`src/rtl/fix_msg_pkg.sv`:
```
`default_nettype none
// ============================================================================
// Module      : fix_msg_pkg
// Description : Shared message-type codes, order entry layout and dispatcher
//               state encoding for the session message-creation scheduler.
// Revision    : 1.0 - initial release
// ============================================================================
package fix_msg_pkg;

    localparam int c_HOST_W   = 10;
    localparam int c_COMPID_W = 256;

    localparam logic [3:0] c_MSG_LOGON     = 4'd1;
    localparam logic [3:0] c_MSG_HEARTBEAT = 4'd2;
    localparam logic [3:0] c_MSG_RESENDREQ = 4'd3;
    localparam logic [3:0] c_MSG_LOGOUT    = 4'd4;
    localparam logic [3:0] c_MSG_RESET     = 4'd5;
    localparam logic [3:0] c_MSG_GAPFILL   = 4'd6;
    localparam logic [3:0] c_MSG_BUSINESS  = 4'd7;

    typedef struct packed {
        logic [3:0]            msg_type;
        logic [c_HOST_W-1:0]   host;
        logic [c_COMPID_W-1:0] compid;
    } order_t;

    typedef enum logic [1:0] {
        ST_IDLE  = 2'd0,
        ST_ISSUE = 2'd1,
        ST_WAIT  = 2'd2
    } disp_state_t;

    function automatic logic is_legal_type(input logic [3:0] t);
        return t inside {c_MSG_LOGON, c_MSG_HEARTBEAT, c_MSG_RESENDREQ,
                         c_MSG_LOGOUT, c_MSG_RESET, c_MSG_GAPFILL,
                         c_MSG_BUSINESS};
    endfunction

endpackage
`default_nettype wire

```
`src/rtl/msg_req_fifo.sv`:
```
`default_nettype none
// ============================================================================
// Module      : msg_req_fifo
// Description : Synchronous FIFO with clear, full/empty flags and occupancy.
// Revision    : 1.0 - initial release
// ============================================================================
module msg_req_fifo #(
    parameter int WIDTH = 8,
    parameter int DEPTH = 4
) (
    input  logic                     clk,
    input  logic                     rst,
    input  logic                     i_clr,
    input  logic                     i_push,
    input  logic                     i_pop,
    input  logic [WIDTH-1:0]         i_din,
    output logic [WIDTH-1:0]         o_dout,
    output logic                     o_full,
    output logic                     o_empty,
    output logic [$clog2(DEPTH):0]   o_level
);
    localparam int AW = $clog2(DEPTH);

    logic [WIDTH-1:0] r_mem [DEPTH];
    logic [AW-1:0]    r_wr_ptr;
    logic [AW-1:0]    r_rd_ptr;
    logic [AW:0]      r_count;
    logic             w_push_ok;
    logic             w_pop_ok;

    assign o_full    = (r_count == (AW+1)'(DEPTH));
    assign o_empty   = (r_count == '0);
    assign o_level   = r_count;
    assign o_dout    = r_mem[r_rd_ptr];
    // A push while full is refused even if a pop happens in the same cycle.
    assign w_push_ok = i_push && !o_full;
    assign w_pop_ok  = i_pop && !o_empty;

    always_ff @(posedge clk or posedge rst) begin
        if (rst) begin
            r_wr_ptr <= '0;
            r_rd_ptr <= '0;
            r_count  <= '0;
        end else if (i_clr) begin
            r_wr_ptr <= '0;
            r_rd_ptr <= '0;
            r_count  <= '0;
        end else begin
            if (w_push_ok) r_wr_ptr <= r_wr_ptr + 1'b1;
            if (w_pop_ok)  r_rd_ptr <= r_rd_ptr + 1'b1;
            if (w_push_ok && !w_pop_ok)
                r_count <= r_count + 1'b1;
            else if (w_pop_ok && !w_push_ok)
                r_count <= r_count - 1'b1;
        end
    end

    always_ff @(posedge clk) begin
        if (w_push_ok) r_mem[r_wr_ptr] <= i_din;
    end

endmodule
`default_nettype wire

```
`src/rtl/msg_create_scheduler.sv`:
```
`default_nettype none
// ============================================================================
// Module      : msg_create_scheduler
// Description : Round-robin merges rx-path and control-path message orders
//               into a queue and dispatches them to the message creator.
// Revision    : 1.0 - initial release
// ============================================================================
module msg_create_scheduler
    import fix_msg_pkg::*;
#(
    parameter int NUM_HOST     = c_HOST_W,
    parameter int VALUE_WIDTH  = c_COMPID_W,
    parameter int FIFO_DEPTH   = 4,
    parameter int DONE_TIMEOUT = 1024
) (
    input  logic                           clk,
    input  logic                           rst,
    input  logic                           a_valid_i,
    output logic                           a_ready_o,
    input  logic [3:0]                     a_type_i,
    input  logic [NUM_HOST-1:0]            a_host_i,
    input  logic [VALUE_WIDTH-1:0]         a_compid_i,
    input  logic                           b_valid_i,
    output logic                           b_ready_o,
    input  logic [3:0]                     b_type_i,
    input  logic [NUM_HOST-1:0]            b_host_i,
    input  logic [VALUE_WIDTH-1:0]         b_compid_i,
    input  logic                           flush_i,
    input  logic                           cm_ready_i,
    input  logic                           cm_done_i,
    output logic                           cm_start_o,
    output logic [3:0]                     cm_type_o,
    output logic [NUM_HOST-1:0]            cm_host_o,
    output logic [VALUE_WIDTH-1:0]         cm_compid_o,
    output logic                           invalid_o,
    output logic                           timeout_o,
    output logic [$clog2(FIFO_DEPTH):0]    level_o
);
    localparam int              WD_W      = $clog2(DONE_TIMEOUT);
    localparam logic [WD_W-1:0] c_WD_LAST = WD_W'(DONE_TIMEOUT - 1);

    logic        r_rr_b;
    logic        r_invalid;
    logic        r_timeout;
    logic        r_start;
    disp_state_t r_state;
    logic [WD_W-1:0] r_wd;
    order_t      r_cm;

    logic        w_full;
    logic        w_empty;
    logic        w_acc_a;
    logic        w_acc_b;
    logic        w_acc;
    logic        w_legal;
    logic        w_push;
    logic        w_pop;
    logic [WD_W-1:0] w_wd_next;
    order_t      w_in;
    order_t      w_head;

    // ---------------- arbiter and type check ----------------
    assign a_ready_o = !w_full && !flush_i && (!b_valid_i || !r_rr_b);
    assign b_ready_o = !w_full && !flush_i && (!a_valid_i ||  r_rr_b);
    assign w_acc_a   = a_valid_i && a_ready_o;
    assign w_acc_b   = b_valid_i && b_ready_o;
    assign w_acc     = w_acc_a || w_acc_b;

    assign w_in.msg_type = w_acc_a ? a_type_i   : b_type_i;
    assign w_in.host     = w_acc_a ? a_host_i   : b_host_i;
    assign w_in.compid   = w_acc_a ? a_compid_i : b_compid_i;

    assign w_legal = is_legal_type(w_in.msg_type);
    assign w_push  = w_acc && w_legal;

    always_ff @(posedge clk or posedge rst) begin
        if (rst) begin
            r_rr_b    <= 1'b0;
            r_invalid <= 1'b0;
        end else begin
            r_invalid <= w_acc && !w_legal;
            // Only a contended accept hands priority to the other port.
            if (a_valid_i && b_valid_i && w_acc)
                r_rr_b <= !r_rr_b;
        end
    end

    msg_req_fifo #(
        .WIDTH (($bits(order_t))),
        .DEPTH (FIFO_DEPTH)
    ) u_fifo (
        .clk     (clk),
        .rst     (rst),
        .i_clr   (flush_i),
        .i_push  (w_push),
        .i_pop   (w_pop),
        .i_din   (w_in),
        .o_dout  (w_head),
        .o_full  (w_full),
        .o_empty (w_empty),
        .o_level (level_o)
    );

    // ---------------- dispatcher and watchdog ----------------
    assign w_pop     = (r_state == ST_IDLE) && !w_empty && cm_ready_i && !flush_i;
    assign w_wd_next = r_wd + 1'b1;

    always_ff @(posedge clk or posedge rst) begin
        if (rst) begin
            r_state   <= ST_IDLE;
            r_start   <= 1'b0;
            r_timeout <= 1'b0;
            r_wd      <= '0;
            r_cm      <= '0;
        end else begin
            r_start   <= 1'b0;
            r_timeout <= 1'b0;
            if (flush_i) begin
                r_state <= ST_IDLE;
                r_wd    <= '0;
                r_cm    <= '0;
            end else begin
                case (r_state)
                    ST_IDLE: begin
                        if (w_pop) begin
                            r_cm    <= w_head;
                            r_wd    <= '0;
                            r_start <= 1'b1;
                            r_state <= ST_ISSUE;
                        end
                    end
                    ST_ISSUE: begin
                        r_state <= cm_done_i ? ST_IDLE : ST_WAIT;
                    end
                    ST_WAIT: begin
                        // Completion wins over a watchdog expiry in the same cycle.
                        if (cm_done_i) begin
                            r_state <= ST_IDLE;
                        end else if (w_wd_next == c_WD_LAST) begin
                            r_state   <= ST_IDLE;
                            r_timeout <= 1'b1;
                        end else begin
                            r_wd <= w_wd_next;
                        end
                    end
                    default: r_state <= ST_IDLE;
                endcase
            end
        end
    end

    assign cm_start_o  = r_start;
    assign cm_type_o   = r_cm.msg_type;
    assign cm_host_o   = r_cm.host;
    assign cm_compid_o = r_cm.compid;
    assign invalid_o   = r_invalid;
    assign timeout_o   = r_timeout;

endmodule
`default_nettype wire

```
`config.mk`:
```
export PLATFORM = ihp-sg13g2
export DESIGN_NAME = msg_create_scheduler
export DESIGN_NICKNAME = d
export VERILOG_FILES = /design/src/rtl/fix_msg_pkg.sv /design/src/rtl/msg_req_fifo.sv /design/src/rtl/msg_create_scheduler.sv
export SDC_FILE = /design/constraint.sdc
export NUM_CORES = 1
export LEC_CHECK = 0
export ABC_AREA = 0
export BUFFER_PORTS_ARGS = -buffer_cell sg13g2_buf_2
export CORE_MARGIN = 22
export CORE_UTILIZATION = 40
export CTS_CLUSTER_DIAMETER = 100
export CTS_CLUSTER_SIZE = 8
export DETAILED_ROUTE_END_ITERATION = 8
export GPL_ROUTABILITY_DRIVEN = 0
export PLACE_DENSITY = 0.61
export SLEW_MARGIN = 20
export SYNTH_ARGS = -nofsm -noshare
export SYNTH_HDL_FRONTEND = slang
export SYNTH_HIERARCHICAL = 1
export SYNTH_SLANG_ARGS = --single-unit
export TNS_END_PERCENT = 5
```
`constraint.sdc`:
```
create_clock -name clk -period 9.47 [get_ports clk]
set_input_delay 1.894 -clock clk [delete_from_list [all_inputs] [get_ports clk]]
set_output_delay 1.894 -clock clk [all_outputs]
set_load 0.03 [all_outputs]
```
==> metrics.txt, run 1 <==
status=complete, but fails checks; failing checks=max-fanout violations; power share of the clock group=32.9%; Metal3 WL=111,000 µm; CP max FO=8; Ys Warns=4; antenna cells=0; largest net degree at the start of global routing=17; vias=37,900; CP Launch Type=input port; Sw Share=16.6%; Placement Rows=142; DPL Wire Length=186,000 µm; Critical Path RT=9.78 ns; DRT antenna net count=0; I/O pins=825; CTS tree=built; Crit. End Element=flip-flop; Seq cells post-synth=1,373; Synth area leader=dfrbpq_1; drt via density=5.76; Metal2 wire length=124,000 µm; syn_area_per_cell=27.4 µm²; layout cell share with drive strength beyond 1=16.4%; drc violations=0; Die Height=584 µm; WP data arrival=5.34 ns; DRT Wirelength=235,000 µm; tap cells=0; MaxCap Viol Count=0; Clock Sinks=1,373; layout overhead on the synthesized area=19.8%; Crit Path Class=in -> reg; Initial Utilization=40.2%; Sequential Power Share=57.6%; Die Width=584 µm; postcts setup bufs=0; Int Power=0.0140 W; Sw Pwr=0.00279 W; Clock Path Buffers=4; area share of the largest cell type after synthesis=57.7%; skew final=0.0128 ns; number of port buffers=824; Fin Setup TNS=0 ns; power share of the combinational group=9.5%; Total GRT Usage=8.68%; Synth Cell Area=117,000 µm²; max-fanout violation count=1; Skew-Pair Late Insertion Delay=0.44 ns; Placeable Area=290,000 µm²; Slew @ Worst Pin=0.558 ns; Total Die Area=341,000 µm²; WL Metal4=937 µm; post-synthesis sequential area ratio=57.7%; # nets final=7,106; max frequency=0.199 GHz; CTS resizes=0; Pleak=10,400 nW; hold crit path type=reg -> reg; CTS Buf Count=224; vias in the first global route=43,000; Final Hold Viols=0; first-pass GRT wire length=344,000 µm; Worst VDD drop=2.33 mV; root buffer cell=buf_16; H-tree depth=5; max-slew violations=0; ys flop type=dfrbpq_1; most common cell after layout, fill and taps aside=dfrbpq_1; hold_buf cts=0; first drt pass iteration count=4; Yosys cell types=33; unrepaired setup endpoints after global routing=false; synth top area cells=dfrbpq_1 (58%), mux2_1 (21%), mux4_1 (8.8%), buf_16 (4.2%), nand2_1 (3.4%); antenna violations before repair=2; min Tclk post-route=5.02 ns; clk slew on worst S/H paths=0.02 ns; violation count after the first detailed-route iteration=1,378; Post-Synthesis Cells=4,258; power density cells=121 nW/µm²; Hold Slack=0.294 ns; DR WL/cell=35.7 µm; most frequent cells in the layout=dfrbpq_1 (1,373), mux2_1 (1,352), tiehi (1,080), buf_2 (826), nand2_1 (552); final period utilization=53.1%; setup violators final=0; Max-slew headroom=77.7%; GRT overflow=0
[critical path, cell delays in order]
cell	delay [ns]
buf_2	0.14
or2_1	0.15
a21oi_1	0.09
nand2_1	0.10
mux2_1	0.17
nor2b_1	0.35
o21ai_1	0.35
nor3_2	0.42
buf_1	0.24
buf_2	0.23
buf_1	0.23
buf_1	0.24
buf_1	0.27
buf_1	0.23
mux2_1	0.20
[power by group through the flow]
stage	Combinational (W)	Clock, W	Sequential (W)
floorplan	0.00123	0	0.00964
global placement	0.00158	0	0.00974
detailed placement	0.00159	0	0.00976
CTS	0.00161	0.00559	0.00970
global route	0.00174	0.00580	0.00977
finish	0.00159	0.00554	0.00969
[sequential cells by signal, summed over array words and instances, names as in the netlist]
name,count
cm_type_o,4
timeout_o,1
r_wd,10
u_fifo/r_rd_ptr,2
cm_compid_o,256
invalid_o,1
r_rr_b,1
r_state,2
u_fifo/r_wr_ptr,2
cm_host_o,10
cm_start_o,1
u_fifo/o_level,3
u_fifo/r_mem,1080
[final timing paths]
path,from,to,slack (ns),depth (start not counted)
max reg2reg,u_fifo/o_level[0],u_fifo/r_mem[0][88],5.55,16
min,cm_compid_o[221],cm_compid_o[221],0.29,2
max in group asynchronous,rst,cm_start_o,6.08,7
min in group asynchronous,rst,u_fifo/r_wr_ptr[1],1.89,2
min reg2reg,cm_compid_o[221],cm_compid_o[221],0.29,2
max,flush_i,u_fifo/r_mem[0][88],4.45,15
[stage by stage]
step / cell area (µm²) / std cells / total power, W / utilization, % / worst slack [ns]
6_report: 140000 / 6581 / 0.0168 / 48.2 / 4.45
2_1_floorplan: 124000 / 5337 / 0.0109 / - / 2.54
4_1_cts: 140000 / 6581 / 0.0169 / 48.2 / 4.43
3_3_place_gp: 129000 / 6333 / 0.0113 / 44.4 / 3.91
5_1_grt: 140000 / 6581 / 0.0173 / 48.2 / 4.15
3_5_place_dp: 129000 / 6333 / 0.0114 / 44.4 / 3.86
[cell families after synthesis]
logic type	after synthesis	synth area share, %
compound gates	304	2.38
xor+xnor	4	0.0498
buf+inv	333	5.95
flops	1373	57.7
mux	1622	29.9
other cells	1	0.00623
simple gates	621	4.00
[cell usage after synthesis (5+ instances only)]
master	n
nor3_1	7
mux2_1	1352
nor2_1	24
o21ai_1	23
nand2_1	552
a21oi_1	279
nor2b_1	8
buf_16	109
buf_4	14
dfrbpq_1	1373
buf_1	131
inv_1	9
buf_8	10
buf_2	60
mux4_1	270
nand3_1	5
[area by class of cell]
cell class	count	area [µm²]
inverter	9	49.0
sequential	1373	67300
clock buffer	242	11000
clock inverter	6	45.4
timing repair buffer	1320	11100
fill	15600	150000
multi-input combinational	2551	42300
tie	1080	7840
[per-layer routing]
metal   part of all wire [%]  track usage, %  vias to the layer above
Metal5                0.0081               0                        -
Metal4                  0.40               0                        4
Metal3                    47            15.0                      137
Metal2                    53            20.1                    17400
Metal1                     -               -                    20300
(Power assumes the default switching activity.)
==> run 2, diff against run 1 <==
==> constraint.sdc (replaced) <==
create_clock -name clk -period 4.95 [get_ports clk]
set_input_delay 0.99 -clock clk [delete_from_list [all_inputs] [get_ports clk]]
set_output_delay 0.99 -clock clk [all_outputs]
set_load 0.03 [all_outputs]
==> run 2 against run 1 <==
Effect of this change:
- die area stayed put
- the run still ends with max-fanout violations unresolved
- sequential share of layout area hardly changed
- critical path depth is 3 lower
- highest routed layer unchanged
- register-to-register slack worse by 4.0 ns
- largest cell class unchanged
- wire length is 0.40% higher
- count of clock-buffer cells in the layout is 6 lower
- largest power group unchanged
==> metrics.txt, run 2 (synthesized netlist as in run 1, its figures left out) <==
root buffer cell=buf_16; Total GRT Usage=8.75% (+0.072 points); Die Width=584 µm (unchanged); Clock Path Buffers=4 (unchanged); H-tree depth=5 (unchanged); I/O pins=825 (unchanged); Largest Register=u_fifo/r_mem; layout cell share with drive strength beyond 1=16.6% (+0.29 points); layout overhead on the synthesized area=19.7% (about the same); Hold Crit Start=r_rr_b; R2R Setup Slk=1.52 ns (-4.03 ns); placed cell count=6,348 (+0.24%); skew final=0.0241 ns (+0.0113 ns); CTS resizes=0 (unchanged); WP data arrival=3.99 ns (-1.35 ns); Design Power=0.0319 W (+90%); vias in the first global route=43,300 (+0.69%); reg2reg start=u_fifo/o_level[0]; Die Height=584 µm (unchanged); CP bufs+invs=4 (-3); final design utilization=48.2% (about the same); CP Launch Type=input port; Fin Setup TNS=0 ns (unchanged); Clock Sinks=1,373 (unchanged); crit path cell chain=buf_2 > or2_1 > a21oi_1 > nand2_1 > mux2_1 > nor2b_1 > o21ai_1 > nor3_2 > buf_2 > buf_1 > buf_1 > mux2_1; violation count after the first detailed-route iteration=1,403 (+1.8%); Skew-Pair Late Insertion Delay=0.45 ns (about the same); slack of the critical path=1.27 ns (-3.17 ns); Initial Utilization=40.2% (unchanged); vias=38,100 (+0.48%); Placeable Area=290,000 µm² (unchanged); hold_buf cts=0 (unchanged); most common cell after layout, fill and taps aside=dfrbpq_1; drt via density=5.78 (+0.40%); Final Hold Viols=0 (unchanged); DRT antenna net count=0 (unchanged); CP max FO=8 (unchanged); drc violations=0 (unchanged); Hold Path Depth=1 (-1); Crit-path slowest cell=nor3_2; Crit Path Class=in -> reg; max-fanout violation count=1 (unchanged); Slew @ Worst Pin=0.603 ns (+0.0445 ns); most frequent cells in the layout=dfrbpq_1 (1,373), mux2_1 (1,352), tiehi (1,080), buf_2 (848), nand2_1 (552); power density cells=229 nW/µm² (+90%); first-pass GRT wire length=346,000 µm (+0.60%); Crit. End Element=flip-flop; max reg flops=1,080 (unchanged); failing checks=max-fanout violations; Pleak=10,400 nW (about the same); clk slew on worst S/H paths=0.03 ns (about the same); DPL Wire Length=186,000 µm (-0.22%); Worst VDD drop=8.74 mV (+280%); min Tclk post-route=3.68 ns; # nets final=7,119 (+0.18%); Max-slew headroom=76.0% (-1.8 points); Total Die Area=341,000 µm² (unchanged); unrepaired setup endpoints after global routing=false; DRT Wirelength=236,000 µm (+0.40%); GRT overflow=0 (unchanged); CTS Buf Count=222 (-0.89%); non-filler cells, final=6,586 (+0.076%); hold crit path type=reg -> reg; first drt pass iteration count=4 (unchanged); postcts setup bufs=0 (unchanged); largest net degree at the start of global routing=17 (unchanged); DR WL/cell=35.8 µm (+0.32%); top cell family by delay on the critical path=simple AND/OR/NAND/NOR gates; MaxCap Viol Count=0 (unchanged); setup violators final=0 (unchanged); fillers=15,700 (+0.38%); end of the worst hold path=r_rr_b; status=complete, but fails checks; max-slew violations=0 (unchanged); pre-CTS setup slack=0.672 ns (-3.19 ns); final period utilization=74.2%; Critical Path RT=5.27 ns (-4.51 ns); antenna cells=0 (unchanged); CP peak stage delay=0.43 ns (about the same); number of port buffers=824 (unchanged); Register-to-Register Path Depth=13 (-3); Placement Rows=142 (unchanged); antenna violations before repair=5 (+3); CTS tree=built; max frequency=0.272 GHz; tap cells=0 (unchanged); r2r endpoint=u_fifo/r_mem[0][171]
[run 2: how the worst max path moves through the flow]
stage / start / to / cells after the start
3_3_place_gp: flush_i / u_fifo/r_mem[0][177] / 12
2_1_floorplan: rst / cm_compid_o[0] / 1
3_5_place_dp: flush_i / u_fifo/r_mem[0][171] / 12
4_1_cts: flush_i / u_fifo/r_mem[0][174] / 12
5_1_grt: flush_i / u_fifo/r_mem[0][177] / 12
6_report: flush_i / u_fifo/r_mem[0][171] / 12
[run 2: report_power, final]
group,switching [W],internal (W),total (W)
sequential,0.000696,0.0178,0.0185
clock,0.00342,0.00693,0.0104
combinational,0.00117,0.00189,0.00306
total,0.00529,0.0266,0.0319
[run 2: cell type report]
class | count | area, µm² | share of cell area [%]
Inverter | 9 | 50.8 | 0.0364
Clock inverter | 2 | 16.3 | 0.0117
Tie cell | 1080 | 7840 | 5.62
Sequential cell | 1373 | 67300 | 48.2
Timing Repair Buffer | 1335 | 11300 | 8.08
Clock buffer | 236 | 10700 | 7.68
Multi-Input combinational cell | 2551 | 42300 | 30.3
[run 2: stage by stage]
stage	instance area (µm²)	hold WS [ns]
finish	139000	0.294
global route	139000	0.309
CTS	139000	0.297
detailed placement	129000	0.287
global placement	129000	0.287
floorplan	124000	0.271
[run 2: routing by layer]
| layer | global-route usage [%] | share of wire [%] | wire, µm | vias to the layer above |
|---|---|---|---|---|
| Metal5 | 0 | 0.014 | 32 | - |
| Metal4 | 0 | 0.50 | 1180 | 4 |
| Metal3 | 15.2 | 47 | 111000 | 184 |
| Metal2 | 20.3 | 52 | 123000 | 17500 |
| Metal1 | - | - | - | 20400 |
==> run 3, diff against run 2 <==
--- a/config.mk
+++ b/config.mk
@@ -5,7 +5,7 @@
 export SDC_FILE = /design/constraint.sdc
 export NUM_CORES = 1
 export LEC_CHECK = 0
-export ABC_AREA = 0
+export ABC_AREA = 1
 export BUFFER_PORTS_ARGS = -buffer_cell sg13g2_buf_2
 export CORE_MARGIN = 22
 export CORE_UTILIZATION = 40
@@ -13,7 +13,7 @@
 export CTS_CLUSTER_SIZE = 8
 export DETAILED_ROUTE_END_ITERATION = 8
 export GPL_ROUTABILITY_DRIVEN = 0
-export PLACE_DENSITY = 0.61
+export PLACE_DENSITY = 0.6
 export SLEW_MARGIN = 20
 export SYNTH_ARGS = -nofsm -noshare
 export SYNTH_HDL_FRONTEND = slang
==> constraint.sdc (replaced) <==
create_clock -name clk -period 3.4 [get_ports clk]
set_input_delay 0.68 -clock clk [delete_from_list [all_inputs] [get_ports clk]]
set_output_delay 0.68 -clock clk [all_outputs]
set_load 0.03 [all_outputs]
==> run 3 against run 2 <==
Effect of this change:
- the run still ends with max-fanout violations unresolved
- die area is 5.7% higher
- first-iteration DRC count up 69%
- synthesized cell count grew 63%
- worst hold slack lost 0.0089 ns
- count of clock-buffer cells in the layout up 4
- sequential cell count unchanged
- combinational power rose to 2.9 times the previous value
- largest power group unchanged
- highest routed layer unchanged
==> metrics.txt, run 3 <==
largest net degree at the start of global routing=17 (unchanged); top post-synthesis cells by count=dfrbpq_1 (1,373), nand2_1 (1,364), o21ai_1 (1,358); area share of the largest cell type after synthesis=54.4% (-3.4 points); Fin Setup TNS=0 ns (unchanged); DPL Wire Length=212,000 µm (+14%); CTS Buf Count=223 (+0.45%); post-synthesis sequential area ratio=54.4% (-3.4 points); ys flop type=dfrbpq_1; Die Height=600 µm (+2.8%); Synth Cell Area=124,000 µm² (+6.2%); Seq cells post-synth=1,373 (unchanged); drc violations=0 (unchanged); drt via density=5.59 (-3.4%); Placeable Area=307,000 µm² (+5.9%); setup violators final=0 (unchanged); failing checks=max-fanout violations; Die Width=600 µm (+2.8%); first drt pass iteration count=5 (+1); Worst VDD drop=9.03 mV (+3.3%); clk slew on worst S/H paths=0.02 ns (about the same); layout cell share with drive strength beyond 1=18.7% (+2.1 points); syn_area_per_cell=17.9 µm² (-35%); max reg flops=1,080 (unchanged); count leader, synth=dfrbpq_1; vias=52,800 (+39%); most frequent cells in the layout=dfrbpq_1 (1,373), nand2_1 (1,364), o21ai_1 (1,358), tiehi (1,080), buf_2 (899); most common cell after layout, fill and taps aside=dfrbpq_1; root buffer cell=buf_16; Placement Rows=146 (+2.8%); Crit Path Class=reg -> reg; hold crit path type=reg -> reg; number of port buffers=824 (unchanged); Max-slew headroom=66.9% (-9.1 points); vias in the first global route=55,900 (+29%); H-tree depth=5 (unchanged); max frequency=0.346 GHz; power density cells=368 nW/µm² (+61%); Hold Slack=0.285 ns (-0.00891 ns); # nets final=9,974 (+40%); Synth area leader=dfrbpq_1; Final Hold Viols=0 (unchanged); postcts setup bufs=0 (unchanged); skew final=0.0112 ns (-0.0129 ns); synth top area cells=dfrbpq_1 (54%), o21ai_1 (10%), nand2_1 (8.0%), buf_16 (5.9%), nand2_2 (5.0%); Critical Path RT=3.71 ns (-1.56 ns); Post-Synthesis Cells=6,926 (+63%); Pleak=10,900 nW (+5.2%); CP Launch Type=flip-flop; first-pass GRT wire length=401,000 µm (+16%); Largest Register=u_fifo/r_mem; status=complete, but fails checks; violation count after the first detailed-route iteration=2,378 (+69%); Total GRT Usage=9.29% (+0.54 points); MaxCap Viol Count=0 (unchanged); Clock Path Buffers=4 (unchanged); CTS tree=built; max-fanout violation count=2 (+1); CTS resizes=0 (unchanged); antenna violations before repair=5 (unchanged); Slew @ Worst Pin=0.830 ns (+0.227 ns); Yosys cell types=27 (-18%); DRT antenna net count=0 (unchanged); Clock Sinks=1,373 (unchanged); CP max FO=8 (unchanged); I/O pins=825 (unchanged); Initial Utilization=40.3% (+0.10 points); DR WL/cell=28.3 µm (-21%); unrepaired setup endpoints after global routing=false; min Tclk post-route=2.89 ns; final period utilization=85.0%; Skew-Pair Late Insertion Delay=0.44 ns (about the same); Design Power=0.0537 W (+68%); Ys Warns=4 (unchanged); hold_buf cts=0 (unchanged); Crit. End Element=flip-flop; layout overhead on the synthesized area=17.8%; tap cells=0 (unchanged); DRT Wirelength=267,000 µm (+13%); Total Die Area=360,000 µm² (+5.7%); WP data arrival=3.20 ns (-0.79 ns); GRT overflow=0 (unchanged); max-slew violations=0 (unchanged)
-- run 3: cell count changes in the layout (fill, tap and decap cells not counted), sizes merged, moves of 4 or more --
cell / previous run / this run
antennanp: 0 / 9
o21ai: 23 / 1358
inv: 11 / 575
nand3: 5 / 25
a21oi: 279 / 549
mux2: 1352 / 267
a22oi: 0 / 270
nand2: 552 / 1937
buf: 1571 / 1958
or3: 4 / 0
mux4: 270 / 0
-- run 3: cells by family (layout without fill, tap and decap cells) --
family / after synthesis / in the layout / share of synthesized area (%)
DFF: 1373 / 1373 / 54.4
muxes: 267 / 267 / 3.92
buffers and inverters: 1094 / 2533 / 11.7
other: 1 / 1089 / 0.00587
and+or+nand+nor: 2011 / 2011 / 13.6
AOI/OAI and AO/OA: 2177 / 2177 / 16.4
xor gates and xnor gates: 3 / 3 / 0.0352
-- run 3: layer usage --
layer	track usage, %	wire [µm]	share of wire [%]
Metal5	0	17	0.0064
Metal4	0.0547	4370	1.6
Metal3	15.5	121000	45
Metal2	22.2	142000	53
-- run 3: cell type report --
class                           instances  area (µm²)
Fill cell                           17900      161000
Sequential cell                      1373       67300
Multi-Input combinational cell       4458       41900
Timing Repair Buffer                 1718       14700
Clock buffer                          240       10900
Tie cell                             1080        7840
Inverter                              573        3120
Antenna cell                            9        49.0
Clock inverter                          2        12.7
-- run 3: power by group --
part / switching, W / total, W / internal, W
sequential: 0.00171 / 0.0296 / 0.0279
clock: 0.00510 / 0.0154 / 0.0103
combinational: 0.00541 / 0.00875 / 0.00334
total: 0.0122 / 0.0537 / 0.0415
-- run 3: final timing paths --
path	start	end	slack [ns]	cells after the start
worst max register to register	u_fifo/o_level[1]	u_fifo/r_mem[2][269]	0.51	25
worst min-delay path	cm_compid_o[69]	cm_compid_o[69]	0.29	2
max in group asynchronous	rst	cm_type_o[3]	1.93	5
min in group asynchronous	rst	u_fifo/r_rd_ptr[0]	0.66	2
worst max-delay path	u_fifo/o_level[1]	u_fifo/r_mem[2][269]	0.51	25
worst min register to register	cm_compid_o[69]	cm_compid_o[69]	0.29	2
-- run 3: worst max-delay path: stages (launching register included) --
cell,delay (ns)
dfrbpq_1,0.21
nor2_2,0.10
nand2_2,0.05
inv_1,0.07
nor2_1,0.15
nand2_1,0.09
inv_1,0.06
nand2_1,0.15
buf_1,0.18
nand2b_1,0.07
o21ai_1,0.05
inv_1,0.06
nor2_1,0.05
a21oi_1,0.10
nor2b_1,0.23
inv_1,0.08
a21oi_2,0.12
nand3_1,0.20
buf_8,0.17
buf_8,0.11
buf_8,0.08
buf_2,0.08
buf_1,0.16
buf_1,0.11
nand2_2,0.03
o21ai_1,0.04
-- run 3: stage by stage --
| step | cells | worst slack [ns] | util, % | cell area, µm² |
|---|---|---|---|---|
| floorplan | 8005 | 0.0731 | - | 132000 |
| global placement | 9199 | 0.179 | 43.9 | 135000 |
| detailed placement | 9202 | 0.174 | 44.0 | 135000 |
| CTS | 9444 | 0.423 | 47.5 | 146000 |
| global route | 9444 | 0.152 | 47.5 | 146000 |
| finish | 9453 | 0.509 | 47.5 | 146000 |
